This run uses the ASAP7 PDK with modified .lib files. The gates' delay, capacitance and power values were changed, so the results differ from those of the original ASAP7. The other PDK files (.lef, .gds, wire RC) are unchanged.

$ cat config.mk
export PLATFORM = asap7
export DESIGN_NAME = rll_key_loader
export DESIGN_NICKNAME = d
export VERILOG_FILES = /design/src/rtl/rll_key_pkg.sv /design/src/rtl/rll_key_shreg.sv /design/src/rtl/rll_key_loader.sv
export SDC_FILE = /design/constraint.sdc
export NUM_CORES = 1
export LEC_CHECK = 0
export BUFFER_PORTS_ARGS = -buffer_cell BUFx4_ASAP7_75t_R
export CORE_MARGIN = 2
export CORE_UTILIZATION = 50
export CORNER = TC
export DETAILED_ROUTE_END_ITERATION = 12
export HOLD_SLACK_MARGIN = 8.0
export PLACE_DENSITY = 0.77
export RECOVER_POWER = 100
export SLEW_MARGIN = 20
export SYNTH_ARGS = -nofsm -noshare
export SYNTH_HDL_FRONTEND = slang
export SYNTH_HIERARCHICAL = 1
export SYNTH_MINIMUM_KEEP_SIZE = 0
export SYNTH_SLANG_ARGS = --single-unit
export TC_NLDM_LIB_FILES = /design/modified/asap7sc7p5t_AO_RVT_TT_nldm_211120.lib /design/modified/asap7sc7p5t_INVBUF_RVT_TT_nldm_220122.lib /design/modified/asap7sc7p5t_OA_RVT_TT_nldm_211120.lib /design/modified/asap7sc7p5t_SIMPLE_RVT_TT_nldm_211120.lib /design/modified/asap7sc7p5t_SEQ_RVT_TT_nldm_220123.lib
$ cat constraint.sdc
# times in ps, capacitances in fF
create_clock -name clk -period 440 [get_ports clk]
set_input_delay 88 -clock clk [delete_from_list [all_inputs] [get_ports clk]]
set_output_delay 88 -clock clk [all_outputs]
set_load 2 [all_outputs]
$ cat src/rtl/rll_key_pkg.sv
// Shared types and sizing for the RLL key loader.
// Optional feature macro: RLL_KEY_PARITY_EN (adds an even-parity beat after the key bits).
package rll_key_pkg;

  localparam int KEY_WIDTH_DEF = 32;

  typedef enum logic [1:0] {
    IDLE,
    SHIFT,
    PARITY,
    COMMIT
  } key_ld_state_t;

  // The bit counter must be able to hold KEY_WIDTH itself so it never wraps.
  function automatic int cnt_width(input int key_width);
    return $clog2(key_width + 1);
  endfunction

  localparam int CNT_W = cnt_width(KEY_WIDTH_DEF);

endpackage

$ cat src/rtl/rll_key_shreg.sv
// Indexed shadow register: one bit written per beat at wr_idx, whole register cleared by clr.
// clr wins over wr_en so an abort can never leave a stray bit behind.
module rll_key_shreg
  import rll_key_pkg::*;
#(
  parameter int WIDTH = KEY_WIDTH_DEF,
  parameter int IDX_W = CNT_W
) (
  input  logic             clk,
  input  logic             rst,
  input  logic             clr,
  input  logic             wr_en,
  input  logic [IDX_W-1:0] wr_idx,
  input  logic             wr_bit,
  output logic [WIDTH-1:0] shadow
);

  always_ff @(posedge clk or posedge rst) begin
    if (rst) begin
      shadow <= '0;
    end else if (clr) begin
      shadow <= '0;
    end else if (wr_en) begin
      for (int i = 0; i < WIDTH; i++) begin
        if (wr_idx == IDX_W'(i)) begin
          shadow[i] <= wr_bit;
        end
      end
    end
  end

endmodule

$ cat src/rtl/rll_key_loader.sv
// Serial key loader for the RLL32 locked netlists: shifts the key in LSB first, commits it atomically.
// Optional feature macro: RLL_KEY_PARITY_EN (even-parity beat checked before commit, sticky load_err).
module rll_key_loader
  import rll_key_pkg::*;
#(
  parameter int                   KEY_WIDTH = KEY_WIDTH_DEF,
  parameter logic [KEY_WIDTH-1:0] RST_KEY   = '0
) (
  input  logic                 clk,
  input  logic                 rst,
  input  logic                 load_start,
  input  logic                 key_sdi,
  input  logic                 key_sdi_valid,
  input  logic                 zeroize,
  output logic [KEY_WIDTH-1:0] key_out,
  output logic                 key_armed,
  output logic                 busy,
  output logic                 load_err
);

  localparam int            CW       = cnt_width(KEY_WIDTH);
  localparam logic [CW-1:0] LAST_IDX = CW'(KEY_WIDTH - 1);

  key_ld_state_t          state;
  logic [CW-1:0]          cnt;
  logic [KEY_WIDTH-1:0]   shadow;
  logic                   shadow_clr;
  logic                   shadow_wr;

  // Both zeroize and a (re)start wipe the shadow; writes only land while shifting.
  assign shadow_clr = zeroize | load_start;
  assign shadow_wr  = (state == SHIFT) & key_sdi_valid;
  assign busy       = (state != IDLE);

  rll_key_shreg #(
    .WIDTH (KEY_WIDTH),
    .IDX_W (CW)
  ) u_shreg (
    .clk    (clk),
    .rst    (rst),
    .clr    (shadow_clr),
    .wr_en  (shadow_wr),
    .wr_idx (cnt),
    .wr_bit (key_sdi),
    .shadow (shadow)
  );

  // key_out only ever changes on commit, zeroize or reset, so the netlist never sees a partial key.
  always_ff @(posedge clk or posedge rst) begin
    if (rst) begin
      state     <= IDLE;
      cnt       <= '0;
      key_out   <= RST_KEY;
      key_armed <= 1'b0;
      load_err  <= 1'b0;
    end else if (zeroize) begin
      state     <= IDLE;
      cnt       <= '0;
      key_out   <= RST_KEY;
      key_armed <= 1'b0;
    end else if (load_start) begin
      state    <= SHIFT;
      cnt      <= '0;
      load_err <= 1'b0;
    end else begin
      case (state)
        IDLE: begin
          state <= IDLE;
        end
        SHIFT: begin
          if (key_sdi_valid) begin
            cnt <= cnt + 1'b1;
            if (cnt == LAST_IDX) begin
`ifdef RLL_KEY_PARITY_EN
              state <= PARITY;
`else
              state <= COMMIT;
`endif
            end
          end
        end
`ifdef RLL_KEY_PARITY_EN
        PARITY: begin
          if (key_sdi_valid) begin
            if (key_sdi == ^shadow) begin
              state <= COMMIT;
            end else begin
              load_err <= 1'b1;
              state    <= IDLE;
            end
          end
        end
`endif
        COMMIT: begin
          key_out   <= shadow;
          key_armed <= 1'b1;
          state     <= IDLE;
        end
        default: begin
          state <= IDLE;
        end
      endcase
    end
  end

endmodule

$ cat asap7_excerpts/config.mk
# Excerpt of asap7/config.mk
# A value set with ?= is a default, which the design's own settings replace.
export DONT_USE_CELLS          = *x1p*_ASAP7* *xp*_ASAP7*
export DONT_USE_CELLS          += SDF* ICG*
export IO_PLACER_H             ?= M4
export IO_PLACER_V             ?= M5
export MIN_ROUTING_LAYER       ?= M2
export MIN_CLK_ROUTING_LAYER   ?= M4
export MAX_ROUTING_LAYER       ?= M7
$ cat asap7_excerpts/tech.lef
# Excerpt of asap7/lef/asap7_tech_1x_201209.lef
LAYER M2
  TYPE ROUTING ;
  DIRECTION HORIZONTAL ;
  WIDTH 0.018 ;
  PITCH 0.045 0.036 ;
END M2
LAYER M3
  TYPE ROUTING ;
  DIRECTION VERTICAL ;
  PITCH 0.036 ;
  WIDTH 0.018 ;
END M3
LAYER M4
  TYPE ROUTING ;
  DIRECTION HORIZONTAL ;
  PITCH 0.048 ;
  WIDTH 0.024 ;
END M4
LAYER M5
  TYPE ROUTING ;
  DIRECTION VERTICAL ;
  PITCH 0.048 ;
  WIDTH 0.024 ;
END M5
LAYER M6
  TYPE ROUTING ;
  DIRECTION HORIZONTAL ;
  PITCH 0.064 ;
  WIDTH 0.032 ;
END M6
LAYER M7
  TYPE ROUTING ;
  DIRECTION VERTICAL ;
  PITCH 0.064 ;
  WIDTH 0.032 ;
  TYPE ROUTING ;
  DIRECTION VERTICAL ;
END M7
# Excerpt of asap7/lef/asap7sc7p5t_28_R_1x_220121a.lef
SITE asap7sc7p5t
  CLASS CORE ;
  SIZE 0.054 BY 0.270 ;
END asap7sc7p5t
$ cat asap7_excerpts/setRC.tcl
# Excerpt of asap7/setRC.tcl
# Resistance in kohm and capacitance in fF, per um of wire. Final timing uses extracted values instead.
set_layer_rc -layer M2 -resistance 4.62311E-02 -capacitance 1.84542E-01
set_layer_rc -layer M3 -resistance 3.63251E-02 -capacitance 1.53955E-01
set_layer_rc -layer M4 -resistance 2.03083E-02 -capacitance 1.89434E-01
set_layer_rc -layer M5 -resistance 1.93005E-02 -capacitance 1.71593E-01
set_layer_rc -layer M6 -resistance 1.18619E-02 -capacitance 1.76146E-01
set_layer_rc -layer M7 -resistance 1.25311E-02 -capacitance 1.47030E-01
set_wire_rc -signal -resistance 3.23151E-02 -capacitance 1.73323E-01
set_wire_rc -clock -resistance 5.13971E-02 -capacitance 1.44549E-01
$ cat asap7_excerpts/modified/cells.lib
/* Modified .lib (not the original ASAP7 values) */
/* An excerpt, not the whole library; the values are the modified ones that the flow read. Cells:
   for some kinds of gate, the type with the most instances after synthesis of run 1. Some cells of
   the worst setup path after layout of run 1 are included. Delay tables are given for some arcs of
   that path, cut to the rows and columns near its slews and loads. The other tables are samples,
   cut to their first index points. All files have the units and conditions of the first. Other
   cells, attributes and tables are omitted. */
/* /design/modified/asap7sc7p5t_AO_RVT_TT_nldm_211120.lib (modified) */
library (asap7sc7p5t_AO_RVT_TT_nldm_211120) {
  delay_model : table_lookup;
  capacitive_load_unit (1,ff);
  leakage_power_unit : "1pW";
  time_unit : "1ps";
  voltage_unit : "1V";
  nom_voltage : 0.7;
  lu_table_template (delay_template_7x7_x1) {
    variable_1 : input_net_transition;
    variable_2 : total_output_net_capacitance;
  }
  power_lut_template (power_template_7x7_x1) {
    variable_1 : input_transition_time;
    variable_2 : total_output_net_capacitance;
  }
  cell (AO32x1_ASAP7_75t_R) {
    area : 0.11664;
    leakage_power () {
      value : 60.6635;
    }
    pin (Y) {
      direction : output;
      function : "(A1 * A2 * A3) + (B1 * B2)";
      timing () {
        related_pin : "A1";
        timing_sense : positive_unate;
        timing_type : combinational;
        cell_rise (delay_template_7x7_x1) {
          index_1 ("5, 10, 20");
          index_2 ("0.72, 1.44, 2.88");
          values ( \
            "21.4547, 25.013, 31.2474", \
            "22.7085, 26.3189, 32.551", \
            "25.6832, 29.2839, 35.5157" \
          );
        }
      }
      internal_power () {
        related_pin : "B2";
        when : "(!A1 * !A2 * !A3 * B1)";
        rise_power (power_template_7x7_x1) {
          index_1 ("5, 10, 20");
          index_2 ("0.72, 1.44");
          values ( \
            "0.128416, 0.133074", \
            "0.125261, 0.129865", \
            "0.12042, 0.123859" \
          );
        }
      }
    }
    pin (A1) {
      direction : input;
      capacitance : 0.532543;
      rise_capacitance : 0.528422;
      fall_capacitance : 0.532543;
    }
    pin (A2) {
      direction : input;
      capacitance : 0.441884;
      rise_capacitance : 0.441884;
      fall_capacitance : 0.437973;
    }
    pin (A3) {
      direction : input;
      capacitance : 0.493247;
      rise_capacitance : 0.493247;
      fall_capacitance : 0.488714;
    }
    pin (B1) {
      direction : input;
      capacitance : 0.469634;
      rise_capacitance : 0.469634;
      fall_capacitance : 0.469619;
    }
    pin (B2) {
      direction : input;
      capacitance : 0.425201;
      rise_capacitance : 0.425201;
      fall_capacitance : 0.419202;
    }
  }
}
/* /design/modified/asap7sc7p5t_INVBUF_RVT_TT_nldm_220122.lib (modified) */
library (asap7sc7p5t_INVBUF_RVT_TT_nldm_211120) {
  lu_table_template (delay_template_7x7_x1) {
    variable_1 : input_net_transition;
    variable_2 : total_output_net_capacitance;
  }
  power_lut_template (power_template_7x7_x1) {
    variable_1 : input_transition_time;
    variable_2 : total_output_net_capacitance;
  }
  cell (BUFx2_ASAP7_75t_R) {
    area : 0.0729;
    leakage_power () {
      value : 135.062;
    }
    pin (Y) {
      direction : output;
      function : "A";
      timing () {
        related_pin : "A";
        timing_sense : positive_unate;
        timing_type : combinational;
        cell_rise (delay_template_7x7_x1) {
          index_1 ("5, 10");
          index_2 ("1.44, 2.88");
          values ( \
            "16.1108, 19.265", \
            "17.8019, 20.8899" \
          );
        }
      }
    }
    pin (A) {
      direction : input;
      capacitance : 0.390024;
      rise_capacitance : 0.390024;
      fall_capacitance : 0.389988;
    }
  }
  cell (INVx1_ASAP7_75t_R) {
    area : 0.04374;
    leakage_power () {
      value : 24.0446;
    }
    pin (Y) {
      direction : output;
      function : "!A";
      timing () {
        related_pin : "A";
        timing_sense : negative_unate;
        timing_type : combinational;
        cell_rise (delay_template_7x7_x1) {
          index_1 ("20, 40");
          index_2 ("5.76, 11.52");
          values ( \
            "53.2303, 90.2686", \
            "65.5375, 102.521" \
          );
        }
      }
      internal_power () {
        related_pin : "A";
        rise_power (power_template_7x7_x1) {
          index_1 ("5, 10, 20");
          index_2 ("0.72, 1.44, 2.88");
          values ( \
            "0.105771, 0.108539, 0.110408", \
            "0.101126, 0.103737, 0.104537", \
            "0.0994975, 0.101148, 0.104429" \
          );
        }
      }
    }
    pin (A) {
      direction : input;
      capacitance : 0.51454;
      rise_capacitance : 0.51454;
      fall_capacitance : 0.514307;
    }
  }
}
/* /design/modified/asap7sc7p5t_OA_RVT_TT_nldm_211120.lib (modified) */
library (asap7sc7p5t_OA_RVT_TT_nldm_211120) {
  lu_table_template (delay_template_7x7_x1) {
    variable_1 : input_net_transition;
    variable_2 : total_output_net_capacitance;
  }
  cell (OA21x2_ASAP7_75t_R) {
    area : 0.10206;
    leakage_power () {
      value : 177.822;
    }
    pin (Y) {
      direction : output;
      function : "(A1 * B) + (A2 * B)";
      timing () {
        related_pin : "A1";
        timing_sense : positive_unate;
        timing_type : combinational;
        cell_fall (delay_template_7x7_x1) {
          index_1 ("5, 10");
          index_2 ("1.44, 2.88, 5.76");
          values ( \
            "42.9464, 49.2221, 59.5467", \
            "45.2102, 51.4685, 61.8086" \
          );
        }
      }
    }
    pin (A1) {
      direction : input;
      capacitance : 0.404919;
      rise_capacitance : 0.399416;
      fall_capacitance : 0.404919;
    }
    pin (A2) {
      direction : input;
      capacitance : 0.42697;
      rise_capacitance : 0.426265;
      fall_capacitance : 0.42697;
    }
    pin (B) {
      direction : input;
      capacitance : 0.418037;
      rise_capacitance : 0.418037;
      fall_capacitance : 0.412531;
    }
  }
}
/* /design/modified/asap7sc7p5t_SIMPLE_RVT_TT_nldm_211120.lib (modified) */
library (asap7sc7p5t_SIMPLE_RVT_TT_nldm_211120) {
  lu_table_template (delay_template_7x7_x1) {
    variable_1 : input_net_transition;
    variable_2 : total_output_net_capacitance;
  }
  cell (AND3x1_ASAP7_75t_R) {
    area : 0.08748;
    pin (Y) {
      direction : output;
      function : "(A * B * C)";
      timing () {
        related_pin : "C";
        timing_sense : positive_unate;
        timing_type : combinational;
        cell_fall (delay_template_7x7_x1) {
          index_1 ("40, 80, 160, 320");
          index_2 ("0.72, 1.44, 2.88, 5.76, 11.52, 23.04");
          values ( \
            "27.0167, 29.9258, 35.1937, 45.0863, 64.6071, 103.48", \
            "34.8833, 37.9423, 43.2363, 53.158, 72.7427, 111.661", \
            "45.4031, 48.7484, 54.2746, 64.3193, 83.8776, 122.84", \
            "59.4793, 63.3105, 69.3453, 79.5906, 99.1265, 137.946" \
          );
        }
      }
    }
    pin (A) {
      direction : input;
      capacitance : 0.613345;
      rise_capacitance : 0.612666;
      fall_capacitance : 0.613345;
    }
    pin (B) {
      direction : input;
      capacitance : 0.575136;
      rise_capacitance : 0.575136;
      fall_capacitance : 0.562745;
    }
    pin (C) {
      direction : input;
      capacitance : 0.574382;
      rise_capacitance : 0.574382;
      fall_capacitance : 0.560848;
    }
  }
  cell (AND4x1_ASAP7_75t_R) {
    area : 0.10206;
    leakage_power () {
      value : 45.1426;
    }
    pin (Y) {
      direction : output;
      function : "(A * B * C * D)";
    }
    pin (A) {
      direction : input;
      capacitance : 0.618405;
      rise_capacitance : 0.617202;
      fall_capacitance : 0.618405;
    }
    pin (B) {
      direction : input;
      capacitance : 0.574622;
      rise_capacitance : 0.574622;
      fall_capacitance : 0.562816;
    }
    pin (C) {
      direction : input;
      capacitance : 0.571276;
      rise_capacitance : 0.571276;
      fall_capacitance : 0.557534;
    }
    pin (D) {
      direction : input;
      capacitance : 0.59049;
      rise_capacitance : 0.59049;
      fall_capacitance : 0.576994;
    }
  }
  cell (NAND2x1_ASAP7_75t_R) {
    area : 0.08748;
    leakage_power () {
      value : 70.2513;
    }
    pin (Y) {
      direction : output;
      function : "(!A) + (!B)";
      timing () {
        related_pin : "A";
        timing_sense : negative_unate;
        timing_type : combinational;
        cell_rise (delay_template_7x7_x1) {
          index_1 ("5, 10, 20");
          index_2 ("0.72, 1.44, 2.88");
          values ( \
            "16.8109, 21.6129, 30.9789", \
            "19.5899, 24.5495, 33.8842", \
            "25.5161, 30.3823, 39.8327" \
          );
        }
      }
    }
    pin (A) {
      direction : input;
      capacitance : 0.92087;
      rise_capacitance : 0.92087;
      fall_capacitance : 0.887193;
    }
    pin (B) {
      direction : input;
      capacitance : 0.921008;
      rise_capacitance : 0.919624;
      fall_capacitance : 0.921008;
    }
  }
  cell (NOR2x1_ASAP7_75t_R) {
    area : 0.08748;
    leakage_power () {
      value : 40.2108;
    }
    pin (Y) {
      direction : output;
      function : "(!A * !B)";
      timing () {
        related_pin : "A";
        timing_sense : negative_unate;
        timing_type : combinational;
        cell_fall (delay_template_7x7_x1) {
          index_1 ("40, 80, 160, 320");
          index_2 ("2.88, 5.76");
          values ( \
            "46.8685, 63.1003", \
            "63.1233, 84.8911", \
            "85.6115, 115.408", \
            "116.307, 156.758" \
          );
        }
      }
    }
    pin (A) {
      direction : input;
      capacitance : 0.831129;
      rise_capacitance : 0.799907;
      fall_capacitance : 0.831129;
    }
    pin (B) {
      direction : input;
      capacitance : 0.844259;
      rise_capacitance : 0.844259;
      fall_capacitance : 0.842209;
    }
  }
  cell (OR3x1_ASAP7_75t_R) {
    area : 0.08748;
    leakage_power () {
      value : 48.4054;
    }
    pin (Y) {
      direction : output;
      function : "(A) + (B) + (C)";
      timing () {
        related_pin : "A";
        timing_sense : positive_unate;
        timing_type : combinational;
        cell_rise (delay_template_7x7_x1) {
          index_1 ("5, 10, 20");
          index_2 ("0.72, 1.44, 2.88");
          values ( \
            "17.8283, 21.9291, 29.7221", \
            "20.0737, 24.1668, 31.9721", \
            "23.9262, 28.0292, 35.8431" \
          );
        }
      }
    }
    pin (A) {
      direction : input;
      capacitance : 0.490952;
      rise_capacitance : 0.490952;
      fall_capacitance : 0.489212;
    }
    pin (B) {
      direction : input;
      capacitance : 0.459041;
      rise_capacitance : 0.449647;
      fall_capacitance : 0.459041;
    }
    pin (C) {
      direction : input;
      capacitance : 0.459279;
      rise_capacitance : 0.449008;
      fall_capacitance : 0.459279;
    }
  }
  cell (TIEHIx1_ASAP7_75t_R) {
    area : 0.04374;
    leakage_power () {
      value : 0.412112;
    }
    pin (H) {
      direction : output;
      function : "1";
    }
  }
  cell (XNOR2x2_ASAP7_75t_R) {
    area : 0.16038;
    leakage_power () {
      value : 125.365;
    }
    pin (Y) {
      direction : output;
      function : "(A * B) + (!A * !B)";
      timing () {
        related_pin : "A";
        timing_sense : positive_unate;
        timing_type : combinational;
        when : "B";
        cell_rise (delay_template_7x7_x1) {
          index_1 ("5, 10");
          index_2 ("1.44, 2.88");
          values ( \
            "28.1536, 32.9049", \
            "29.638, 34.3887" \
          );
        }
      }
    }
    pin (A) {
      direction : input;
      capacitance : 0.826757;
      rise_capacitance : 0.823134;
      fall_capacitance : 0.826757;
    }
    pin (B) {
      direction : input;
      capacitance : 0.799296;
      rise_capacitance : 0.799296;
      fall_capacitance : 0.710404;
    }
  }
}
/* /design/modified/asap7sc7p5t_SEQ_RVT_TT_nldm_220123.lib (modified) */
library (asap7sc7p5t_SEQ_RVT_TT_nldm_220123) {
  lu_table_template (delay_template_7x7) {
    variable_1 : input_net_transition;
    variable_2 : total_output_net_capacitance;
  }
  power_lut_template (passive_power_template_7x1) {
    variable_1 : input_transition_time;
  }
  cell (DFFASRHQNx1_ASAP7_75t_R) {
    area : 0.37908;
    leakage_power () {
      value : 167.362;
    }
    pin (QN) {
      direction : output;
      function : "IQN";
      timing () {
        related_pin : "CLK";
        timing_sense : non_unate;
        timing_type : rising_edge;
        cell_fall (delay_template_7x7) {
          index_1 ("10, 20, 40");
          index_2 ("1.44, 2.88");
          values ( \
            "56.2664, 64.8087", \
            "59.4239, 67.9678", \
            "64.749, 73.2955" \
          );
        }
      }
    }
    pin (CLK) {
      direction : input;
      capacitance : 0.435125;
      rise_capacitance : 0.435125;
      fall_capacitance : 0.43343;
      internal_power () {
        when : "(!D * !RESETN * !SETN * !QN)";
        rise_power (passive_power_template_7x1) {
          index_1 ("5, 10, 20");
          values ( \
            "0.250993, 0.248262, 0.243674" \
          );
        }
      }
    }
    pin (D) {
      direction : input;
      capacitance : 0.527978;
      rise_capacitance : 0.527978;
      fall_capacitance : 0.52523;
    }
    pin (RESETN) {
      direction : input;
      capacitance : 0.695403;
      rise_capacitance : 0.695403;
      fall_capacitance : 0.693085;
    }
    pin (SETN) {
      direction : input;
      capacitance : 1.01468;
      rise_capacitance : 1.01261;
      fall_capacitance : 1.01468;
    }
    ff (IQN,IQNN) {
      clear : "!SETN";
      clocked_on : "CLK";
      next_state : "!D";
      preset : "!RESETN";
    }
  }
}
The following results are with the modified .lib, not the original.
### Cells and area after synthesis of run 1, for the excerpt's cell types

Cells by type
* INVx1: count 83, area 3.630 µm²
* DFFASRHQNx1: count 73, area 27.673 µm²
* AO32x1: count 32, area 3.732 µm²
* BUFx2: count 27, area 1.968 µm²
* NOR2x1: count 26, area 2.274 µm²
* AND4x1: count 23, area 2.347 µm²
* OR3x1: count 16, area 1.400 µm²
* AND3x1: count 14, area 1.225 µm²
* NAND2x1: count 6, area 0.525 µm²
* OA21x2: count 5, area 0.510 µm²
* XNOR2x2: count 2, area 0.321 µm²
* TIEHIx1: count 2, area 0.087 µm²
* types not in the excerpt (18): count 84, area 8.850 µm²
* all cells: count 393, area 54.544 µm²

### Cell delays on the worst setup path of the routed design of run 1

With extracted wires. A load is pins plus wire; the timer also models wire resistance, so a delay can differ from the table's value at that load.

* kind: register to register
* launch clock arrival: 56.9 ps

Arcs
* DFFASRHQNx1: arc CLK to QN, edge in and out rise to fall, wire delay to the input 0.0 ps, input slew 31.2 ps, fanout 4, load capacitance 2.75 fF, cell delay 70.0 ps, arrival at the output 126.9 ps
* INVx1: arc A to Y, edge in and out fall to rise, wire delay to the input 0.3 ps, input slew 35.4 ps, fanout 7, load capacitance 8.04 fF, cell delay 76.9 ps, arrival at the output 204.1 ps
* NOR2x1: arc A to Y, edge in and out rise to fall, wire delay to the input 0.5 ps, input slew 127.5 ps, fanout 5, load capacitance 3.79 fF, cell delay 84.6 ps, arrival at the output 289.3 ps
* AND3x1: arc C to Y, edge in and out fall to fall, wire delay to the input 0.5 ps, input slew 94.3 ps, fanout 8, load capacitance 7.71 fF, cell delay 61.1 ps, arrival at the output 350.8 ps
* AND3x1: arc C to Y, edge in and out fall to fall, wire delay to the input 1.1 ps, input slew 61.5 ps, fanout 1, load capacitance 0.52 fF, cell delay 30.4 ps, arrival at the output 382.4 ps
* OA21x2: arc A1 to Y, edge in and out fall to fall, wire delay to the input 0.0 ps, input slew 8.8 ps, fanout 1, load capacitance 0.84 fF, cell delay 42.1 ps, arrival at the output 424.4 ps

* arrival time: 424.6 ps
* data required time: 495.4 ps
* setup slack: 70.8 ps

The following results are with the modified .lib, not the original.
==> results of run 1 <==
power groups by stage:
stage	combinational, mW	sequential [mW]	clock [mW]
2_1_floorplan	0.0182	0.103	0
3_3_place_gp	0.0208	0.103	0
3_5_place_dp	0.0210	0.103	0
4_1_cts	0.0211	0.0993	0.152
5_1_grt	0.0225	0.0992	0.159
6_report	0.0210	0.0993	0.150
metal layers:
layer	GRT usage	vias to the layer above	routed length [um]
M5	0.0225	0	37
M2	0.127	2140	353
M1	-	1439	-
M4	0.0185	40	104
M6	0	0	0
M3	0.130	270	548
M7	0	-	0
worst max-delay path, stage by stage (launching register included):
cell	delay, ps
DFFASRHQNx1	70
INVx1	77
NOR2x1	85
AND3x1	61
AND3x1	30
OA21x2	42
how the worst max path moves through the flow:
stage	endpoint	slack, ps	cells after the start
after detailed placement	u_shreg/shadow[16]$_DFFE_PP0P_	82	5
after floorplan	u_shreg/shadow[2]$_DFFE_PP0P_	90	8
after global placement	u_shreg/shadow[16]$_DFFE_PP0P_	83	5
after CTS	u_shreg/shadow[16]$_DFFE_PP0P_	76	5
final	u_shreg/shadow[0]$_DFFE_PP0P_	71	5
after global routing	u_shreg/shadow[16]$_DFFE_PP0P_	62	5
state kept, by name, indices dropped and copies added, names as in the netlist:
name and flops:
key_out 32, u_shreg/shadow 32, cnt 6, state 2, key_armed 1
cells in the final DEF, fill, tap and decap left out:
cell         count
AND3x2           1
TIELOx1          1
INVx2            2
OA21x2           5
AOI21x1         10
NAND3x1          1
INVx3            2
XNOR2x2          2
NAND2x2          2
AND2x2          11
DFFASRHQNx1     73
NAND2x1          6
AND3x1          14
BUFx6f           2
NOR2x2           1
AO32x1          32
OA211x2          1
AND4x1          23
BUFx4           39
INVx1           82
OR4x1           14
TIEHIx1         73
BUFx24           2
INVx8            1
INVx4            1
BUFx3            5
OR5x1            2
BUFx2           14
OAI21x1          3
OR3x1           16
NOR2x1          27
AO21x1          28
cells by family after synthesis:
family / Yosys count
xor+xnor: 2
compound gates: 79
buf+inv: 118
simple gates: 118
flops: 73
other cells: 3
synth_stat cells:
cell type / instances
BUFx6f: 2
BUFx16f: 1
TIELOx1: 1
AND3x1: 14
NAND2x1: 6
DFFASRHQNx1: 73
AND2x2: 11
OA211x2: 1
NAND3x1: 1
INVx2: 1
INVx8: 1
INVx1: 83
AO21x1: 28
NOR2x1: 26
BUFx2: 27
TIEHIx1: 2
XNOR2x2: 2
OR4x1: 14
BUFx12f: 1
OAI21x1: 3
NOR2x2: 2
AO32x1: 32
BUFx3: 2
OR3x1: 16
NAND2x2: 2
AOI21x1: 10
AND3x2: 1
OR5x1: 2
OA21x2: 5
AND4x1: 23
per-stage QoR:
| step | util | power, mW | instance area [sq um] | hold WS [ps] | std cells |
|---|---|---|---|---|---|
| final | 0.598 | 0.270 | 63.6 | 39.6 | 572 |
| after global routing | 0.598 | 0.280 | 63.6 | 31.3 | 572 |
| after CTS | 0.600 | 0.272 | 63.8 | 36.6 | 572 |
| after detailed placement | 0.580 | 0.124 | 61.7 | 55.1 | 556 |
| after global placement | 0.580 | 0.124 | 61.7 | 54.0 | 556 |
| after floorplan | - | 0.121 | 57.6 | 52.0 | 464 |
final cells by class:
cell class,count,area share
Clock buffer,13,0.0286
Multi-Input combinational cell,199,0.312
Clock inverter,3,0.00367
Sequential cell,73,0.435
Tap cell,76,0.0348
Tie cell,74,0.0509
Timing Repair Buffer,49,0.0751
Inverter,85,0.0605
==> metrics.txt, run 1 <==
status=complete, but fails checks; failing checks=slew limit; clock skew=between 5 and 6 ps; PwrDens=4250 mW/mm^2; largest family of logic cells by synthesized area=simple AND/OR/NAND/NOR gates; fin nets=497; Synth Instances=between 300 and 400; CTS Buf Count=9; critical path required time=roughly 500 ps; grt ovf=0; Flop pwr share=0.367; Max Root-Sink Buffers=2; Die Area=209 sq um; hold buffers post-CTS=0; max-cap violations=0; I/O pin count=41; CTS H-Tree Depth=3; Port Buf Inserts=39; post-synthesis cell area=54.5 sq um; RSZ-0062 raised after global routing=false; starting density of the core=0.513; insertion delay of the later-clocked pin in the worst-skew pair=58 ps; hold depth=2; Synth area leader=DFFASRHQNx1; TNS Setup=0 ps; crit path time final=369 ps; fin. max-slew vios=33; iteration count of the initial detailed-routing pass=4; Net Sw Power=81.6 uW; yosys warns=33; fraction of layout cells with a size suffix above 1=0.183; Root Driver=BUFx2; post-cts resize count=0; switching share of power=0.302; Area Overhead vs Synth=16.7%; remaining antenna violation count=0; Crit Path Class=reg -> reg; Yosys reg bits=73; crit path launch type=flip-flop; synthesized-area fraction occupied by adder cells=0; Filler cells=570; Slew @ Worst Pin=422 ps; Peak supply drop=~2500 uV; crit share post-route=0.839; post-synthesis xor/xnor area fraction=0.00588; Max Fanout on Critical Path=8; R2R setup slack=71 ps; die height=14.4 um; worst min path class=in -> reg; P_int=between 150 and 200 uW; Iter 0 DRT Violations=92; Clk pin slew, worst setup/hold paths=32 ps; post-CTS setup buffer count=0; endpoints failing setup=0; fmax=2710 MHz; CP Data Arrival Time=425 ps; largest net degree at the start of global routing=42; Die Wd=14.4 um; Compound-Gate Fraction of Synth Area=0.153; Via-to-Cell Ratio=6.80; Leakage=30.7 nW; hpwl dp=745 um; slew margin rel.=-0.318; DRC viols=0; drt total wl=~1.0 mm; Routed wire per std cell=roughly 1.8 um; Cell Rows=38; worst setup path startpoint=cnt[0]$_DFFE_PP0P_; ANT cells=0; top cells by area, synth=DFFASRHQNx1, AO32x1, INVx1; register area=27.7 sq um; vias=3889; worst r2r dst=u_shreg/shadow[0]$_DFFE_PP0P_; Synth top area share=0.507; Yosys cell types=30; Sink Count=73; CTS tree=built; vias in the first global route=3472; Core ar.=106 sq um; area of the multi-input gates=roughly 20 sq um; Worst R2R Start=cnt[0]$_DFFE_PP0P_; global-route wire length before repair=roughly 1.7 mm; Worst Reg-to-Reg Cells=5; GRT Overall Usage=0.0610; simple-gate area share of the yosys netlist=0.206; Hold Startpoint=zeroize; Mean Syn Cell Area=0.139 sq um; Critical Path Sink Type=flip-flop; Final Hold Viols=0; Final Wtd Congestion=about 0.59; clock share of power=0.555; Worst Setup Slack, final=70.8 ps; Comb power frac=0.078; worst hold endpoint=key_armed$_DFFE_PP0P_; post-synthesis sequential area ratio=0.507; pre-CTS WS=81.6 ps
Note: power is estimated with default switching activity, not from simulation.
==> inputs of run 2 (changes only) <==
--- a/config.mk
+++ b/config.mk
@@ -5,13 +5,14 @@
 export SDC_FILE = /design/constraint.sdc
 export NUM_CORES = 1
 export LEC_CHECK = 0
+export ABC_AREA = 1
 export BUFFER_PORTS_ARGS = -buffer_cell BUFx4_ASAP7_75t_R
 export CORE_MARGIN = 2
 export CORE_UTILIZATION = 50
 export CORNER = TC
 export DETAILED_ROUTE_END_ITERATION = 12
 export HOLD_SLACK_MARGIN = 8.0
-export PLACE_DENSITY = 0.77
+export PLACE_DENSITY = 0.76
 export RECOVER_POWER = 100
 export SLEW_MARGIN = 20
 export SYNTH_ARGS = -nofsm -noshare
==> constraint.sdc (replaced) <==
# times in ps, capacitances in fF
create_clock -name clk -period 380 [get_ports clk]
set_input_delay 76 -clock clk [delete_from_list [all_inputs] [get_ports clk]]
set_output_delay 76 -clock clk [all_outputs]
set_load 2 [all_outputs]
The following results are with the modified .lib, not the original.
==> run 2 against run 1 <==
Against the previous run: the flow still finishes with violations (slew limit); global-route usage down 0.47 points; critical path depth up 2; total power up 3.5%; clock skew down 1.2 ps; critical path type is now in -> reg; hold slack better by 27 ps; synthesized cell count up 11%; final area up 12%; wire length down 0.86%; setup slack worse by 10 ps.
==> metrics.txt, run 2 <==
ANT cells=0 (unchanged); grt peak-use layer=M3; Iter 0 DRT Violations=72 (-22%); worst min path class=in -> async; Detail Route M4 WL=74 um (-29%); M4 GRT Util=0.0197 (+0.00124); Cell Rows=41 (+7.9%); crit path time final=~320 ps; failing checks=slew limit; top cells by area, synth=DFFASRHQNx1, AOI21x1, AOI22x1; CTS tree=built; Core ar.=124 sq um (+17%); iteration count of the initial detailed-routing pass=2 (-2); post-cts resize count=0 (unchanged); Compound-Gate Fraction of Synth Area=0.215 (+0.0627); crit path launch type=input pin; PwrDens=3910 mW/mm^2 (-7.9%); Tot Pwr=280 uW (+3.5%); fmax=3130 MHz; die height=15.3 um (+6.1%); GRT Overall Usage=0.0563 (-0.00466); max-cap violations=0 (unchanged); Final Hold Viols=0 (unchanged); dpl cells=616 (+11%); post-synthesis sequential area ratio=0.432 (-0.0754); M2 usage=0.119 (-0.00795); post-synthesis xor/xnor area fraction=0.00501 (-0.000874); final std cells w/o fill=631 (+10%); yosys warns=33 (unchanged); post-synthesis cell area=64.1 sq um (+17%); drt total wl=1.03 mm (-0.86%); post-CTS setup buffer count=0 (unchanged); hpwl dp=785 um (+5.3%); insertion delay of the later-clocked pin in the worst-skew pair=56 ps (about the same); Die Wd=15.3 um (+6.1%); M3 Use GR=0.120 (-0.00975); Routed wire per std cell=1.64 um (-10%); endpoints failing setup=0 (unchanged); starting density of the core=0.515 (+0.00250); Critical Path Sink Type=flip-flop; Synth area leader=DFFASRHQNx1; slew margin rel.=-0.320 (-0.00156); DRC viols=0 (unchanged); vias=3723 (-4.3%); CTS H-Tree Depth=3 (unchanged); Sink Count=73 (unchanged); commonest cells after routing, fill and taps aside=DFFASRHQNx1, TIEHIx1, INVx1; Main synth FF type=DFFASRHQNx1; Root Driver=BUFx4; Die Area=235 sq um (+12%); simple-gate area share of the yosys netlist=0.177 (-0.0293); Port Buf Inserts=39 (unchanged); hold buffers post-CTS=0 (unchanged); cell with the most instances after synthesis=DFFASRHQNx1; TNS Setup=0 ps (unchanged); Via-to-Cell Ratio=5.90 (-13%); fin. max-slew vios=33 (unchanged); crit share post-route=0.841; FFs w/ async S/R, synth=1.00 (unchanged); routed wl M3=535 um (-2.4%); Slew @ Worst Pin=422 ps (+0.500 ps); Largest regs=key_out (32), u_shreg/shadow (32), cnt (6); Crit Path Class=in -> reg; Peak supply drop=2340 uV (-5.1%); fraction of layout cells with a size suffix above 1=0.335 (+0.152); DP Area=71.1 sq um (+15%); RSZ-0062 raised after global routing=false; global-route wire length before repair=1.71 mm (+1.2%); Leakage=35.9 nW (+17%); Synth top area share=0.432 (-0.0754); Mean Syn Cell Area=0.146 sq um (+5.4%); remaining antenna violation count=0 (unchanged); Clk pin slew, worst setup/hold paths=19 ps (-13 ps); I/O pin count=41 (unchanged); synthesized-area fraction occupied by adder cells=0 (unchanged); vias in the first global route=3612 (+4.0%); Yosys reg bits=73 (unchanged); status=complete, but fails checks; M2 Wirelength=395 um (+12%); Yosys cell types=30 (unchanged); largest family of logic cells by synthesized area=compound AO/OA/AOI/OAI gates; CP Data Arrival Time=358 ps (-66 ps); Synth Instances=438 (+11%); critical path required time=419 ps (-76 ps); CTS Buf Count=9 (unchanged); clock skew=3.91 ps (-1.22 ps); Final Wtd Congestion=0.540 (-8.9%); Final Instance Area=71.5 sq um (+12%); most frequent cells after synthesis=DFFASRHQNx1, AOI21x1, INVx1; Max Root-Sink Buffers=2 (unchanged); Area Overhead vs Synth=11.6%; grt ovf=0 (unchanged); Final Util=0.575 (-0.0231); fin nets=551 (+11%); Max Fanout on Critical Path=36 (+28); largest net degree at the start of global routing=37 (-12%)
run 2: changes by cell type after synthesis, sizes merged, moves of 7 or more:
| cell | previous run | this run |
|---|---|---|
| AO32 | 32 | 0 |
| NOR2 | 28 | 40 |
| BUF | 33 | 23 |
| AND4 | 23 | 0 |
| INV | 85 | 118 |
| AO21 | 28 | 5 |
| AND3 | 15 | 8 |
| OR4 | 14 | 0 |
| AND2 | 11 | 58 |
| OR3 | 16 | 0 |
| AOI22 | 0 | 32 |
| AOI21 | 10 | 66 |
run 2: through the flow:
| step | hold WS [ps] | setup slack (ps) |
|---|---|---|
| 2_1_floorplan | 72.2 | 113 |
| 3_3_place_gp | 72.0 | 65.3 |
| 3_5_place_dp | 72.1 | 61.1 |
| 4_1_cts | 55.1 | 84.2 |
| 5_1_grt | 65.0 | 50.7 |
| 6_report | 66.5 | 60.5 |
run 2: power breakdown:
part,internal [mW],leakage [nW],switching [mW]
logic,0.00680,28.4,0.0231
registers,0.116,5.95,0.000484
clock network,0.0607,1.51,0.0728
total,0.183,35.9,0.0964
run 2: path summary, 6_finish.rpt:
path | startpoint | end | slack (ps) | depth (start not counted)
max in group asynchronous | rst | u_shreg/shadow[18]$_DFFE_PP0P_ | 178 | 2
max reg2reg | cnt[0]$_DFFE_PP0P_ | u_shreg/shadow[24]$_DFFE_PP0P_ | 83 | 5
min reg2reg | key_armed$_DFFE_PP0P_ | key_armed$_DFFE_PP0P_ | 71 | 2
max | zeroize | cnt[2]$_DFFE_PP0P_ | 60 | 7
min in group clk | zeroize | state[0]$_DFFE_PP0P_ | 67 | 3
min | rst | key_out[11]$_DFFE_PP0P_ | 67 | 3
run 2: layout make-up:
cell class / instances / area (sq um)
clock buffers: 11 / 1.15
clock inverters: 4 / 0.292
fillers: 654 / 52.8
inverters: 118 / 6.59
multi-input cells: 221 / 25.4
flip-flops and latches: 73 / 27.7
well taps: 82 / 2.39
tie cells: 74 / 3.24
repair buffers: 48 / 4.81
run 2: worst max-delay path: stages:
cell    delay (ps)
BUFx4           23
NOR2x1          40
INVx4           23
BUFx2           77
AO21x1          52
INVx1           37
AO22x2          26
run 2: cells by family after synthesis:
kind of cell	Yosys count
xor+xnor	2
compound gates	109
other cells	3
buf+inv	141
flops	73
simple gates	110
run 2: routing by layer:
metal / share of wire / vias to the layer above
M2: 0.38 / 2070
M1: - / 1466
M3: 0.52 / 148
M4: 0.072 / 37
M5: 0.028 / 2
M6: 0 / 0
M7: 0 / -
==> inputs of run 3 (changes only) <==
==> constraint.sdc (replaced) <==
# times in ps, capacitances in fF
create_clock -name clk -period 320 [get_ports clk]
set_input_delay 64 -clock clk [delete_from_list [all_inputs] [get_ports clk]]
set_output_delay 64 -clock clk [all_outputs]
set_load 2 [all_outputs]
The following results are with the modified .lib, not the original.
==> run 3 against run 2 <==
Against the previous run: the run now ends clean; sequential power grew 19%; flip-flop and latch count did not move; cell count rose by 0.32%; clock skew fell by 0.61 ps; hold slack lost 15 ps; critical endpoint is now key_out[19]$_DFFE_PP0P_.
==> metrics.txt, run 3 (synthesized netlist as in run 2, its figures left out) <==
status=complete, no violations; Sink Count=73 (unchanged); Comb power frac=0.079 (-0.028); commonest cells after routing, fill and taps aside=DFFASRHQNx1, TIEHIx1, AOI21x1; insertion delay of the later-clocked pin in the worst-skew pair=56 ps (about the same); grt ovf=0 (unchanged); Top Family by Delay on Critical Path=buffers and inverters; fmax=3410 MHz; Largest regs=key_out (32), u_shreg/shadow (32), cnt (6); crit path time final=293 ps; switching share of power=0.256 (-0.0889); slew margin rel.=0.192 (+0.512); critical path required time=369 ps (-49 ps); P_int=343 uW (+87%); pre-CTS WS=36.3 ps (-24.8 ps); Crit Path Class=reg -> reg; Routed wire per std cell=1.61 um (-1.8%); Port Buf Inserts=39 (unchanged); Filler cells=692 (+5.8%); max-cap violations=0 (unchanged); fin nets=553 (+0.36%); Buf/Inv on CP=3 (-1); crit share post-route=0.917; post-cts resize count=0 (unchanged); PwrDens=6280 mW/mm^2 (+61%); Via-to-Cell Ratio=5.97 (+1.1%); DRC viols=0 (unchanged); remaining antenna violation count=0 (unchanged); Worst Setup EP=key_out[19]$_DFFE_PP0P_; Clk pin slew, worst setup/hold paths=20 ps (about the same); hpwl dp=782 um (-0.36%); hold buffers post-CTS=0 (unchanged); clock share of power=0.622 (+0.145); drt total wl=1.02 mm (-1.5%); I/O pin count=41 (unchanged); ANT cells=0 (unchanged); hold_ws=51.9 ps (-14.6 ps); worst r2r dst=key_out[19]$_DFFE_PP0P_; Slew @ Worst Pin=258 ps (-164 ps); Final Instance Area=73.4 sq um (+2.6%); Cell Rows=41 (unchanged); CTS H-Tree Depth=3 (unchanged); RSZ-0062 raised after global routing=false; CP Data Arrival Time=343 ps (-16 ps); Die Wd=15.3 um (unchanged); TNS Setup=0 ps (unchanged); Worst Reg-to-Reg Cells=6 (+1); Crit. path cell count=6 (-1); register area=27.7 sq um (unchanged); Final Hold Viols=0 (unchanged); Net Sw Power=118 uW (+22%); worst min path class=in -> async; clock skew=3.30 ps (-0.606 ps); Max Root-Sink Buffers=2 (unchanged); Iter 0 DRT Violations=37 (-49%); Die Area=235 sq um (unchanged); Worst Setup Slack, final=26.7 ps (-33.8 ps); area of the multi-input gates=25.4 sq um (+0.17%); endpoints failing setup=0 (unchanged); vias in the first global route=3730 (+3.3%); global-route wire length before repair=1.74 mm (+1.8%); vias=3776 (+1.4%); slowest CP cell=DFFASRHQNx1; largest net degree at the start of global routing=34 (-8.1%); DP Area=71.3 sq um (+0.33%); Final Wtd Congestion=0.543 (+0.54%); Root Driver=BUFx4; Critical Path Sink Type=flip-flop; die height=15.3 um (unchanged); fin. max-slew vios=0 (-100%); crit path launch type=flip-flop; Core ar.=124 sq um (unchanged); Leakage=39.0 nW (+8.7%); fraction of layout cells with a size suffix above 1=0.345 (+0.00967); Max Fanout on Critical Path=33 (-8.3%); post-CTS setup buffer count=0 (unchanged); CTS Buf Count=9 (unchanged); CP peak stage delay=60 ps (-17 ps); CTS tree=built; Area Overhead vs Synth=14.5%; worst setup path startpoint=state[0]$_DFFE_PP0P_; Flop pwr share=0.299 (-0.117); GRT Overall Usage=0.0569 (+0.000582); crit-path cells=INVx1 > AND3x2 > NOR2x2 > BUFx3 > AOI22x1 > INVx3; R2R setup slack=27 ps (-56 ps); starting density of the core=0.515 (unchanged); Peak supply drop=4310 uV (+84%); iteration count of the initial detailed-routing pass=4 (+2); Worst R2R Start=state[0]$_DFFE_PP0P_
==> run 3: changes by cell type in the layout (fill, tap and decap cells not counted), sizes merged <==
cell,delta
BUF,+5
INV,-3
==> run 3: per-stage QoR <==
step                       util  total power, mW  std cells
after CTS                 0.597            0.465        633
after floorplan               -            0.179        509
after global placement    0.574            0.179        618
final                     0.590            0.461        633
after global routing      0.590            0.475        633
after detailed placement  0.574            0.180        618
==> run 3: area by class of cell <==
cell class | instances | share of cell area
clock buffer | 14 | 0.0384
multi-input combinational | 221 | 0.346
tap | 82 | 0.0326
timing repair buffer | 50 | 0.0682
clock inverter | 1 | 0.00119
inverter | 118 | 0.0918
tie | 74 | 0.0441
sequential | 73 | 0.377
==> run 3: power groups by stage <==
stage | registers [mW] | clock network, mW | logic [mW]
floorplan | 0.142 | 0 | 0.0363
global placement | 0.142 | 0 | 0.0368
detailed placement | 0.142 | 0 | 0.0372
CTS | 0.138 | 0.290 | 0.0373
global route | 0.138 | 0.299 | 0.0389
finish | 0.138 | 0.287 | 0.0363
==> run 3: metal layers <==
layer | part of all wire | GRT usage | up-vias | routed length [um]
M7 | 0 | 0 | - | 0
M6 | 0 | 0 | 0 | 0
M5 | 0.036 | 0.0220 | 0 | 37
M4 | 0.065 | 0.0153 | 36 | 66
M3 | 0.51 | 0.118 | 147 | 518
M2 | 0.39 | 0.123 | 2123 | 397
M1 | - | - | 1470 | -
==> run 3: worst min path at each step <==
stage / startpoint / end / slack (ps)
after CTS: rst / key_out[11]$_DFFE_PP0P_ / 41
after global routing: rst / key_out[11]$_DFFE_PP0P_ / 53
after detailed placement: key_armed$_DFFE_PP0P_ / key_armed$_DFFE_PP0P_ / 72
after global placement: key_armed$_DFFE_PP0P_ / key_armed$_DFFE_PP0P_ / 72
after floorplan: cnt[5]$_DFFE_PP0P_ / state[1]$_DFFE_PP0P_ / 72
final: rst / key_out[11]$_DFFE_PP0P_ / 52
==> run 3: worst reg2reg max path: cells and delay by family, from the launching register on <==
kind	cells	stage delay (ps)
AOI/OAI and AO/OA	1	74
buffers and inverters	3	97
DFF	1	60
and+or+nand+nor	2	57
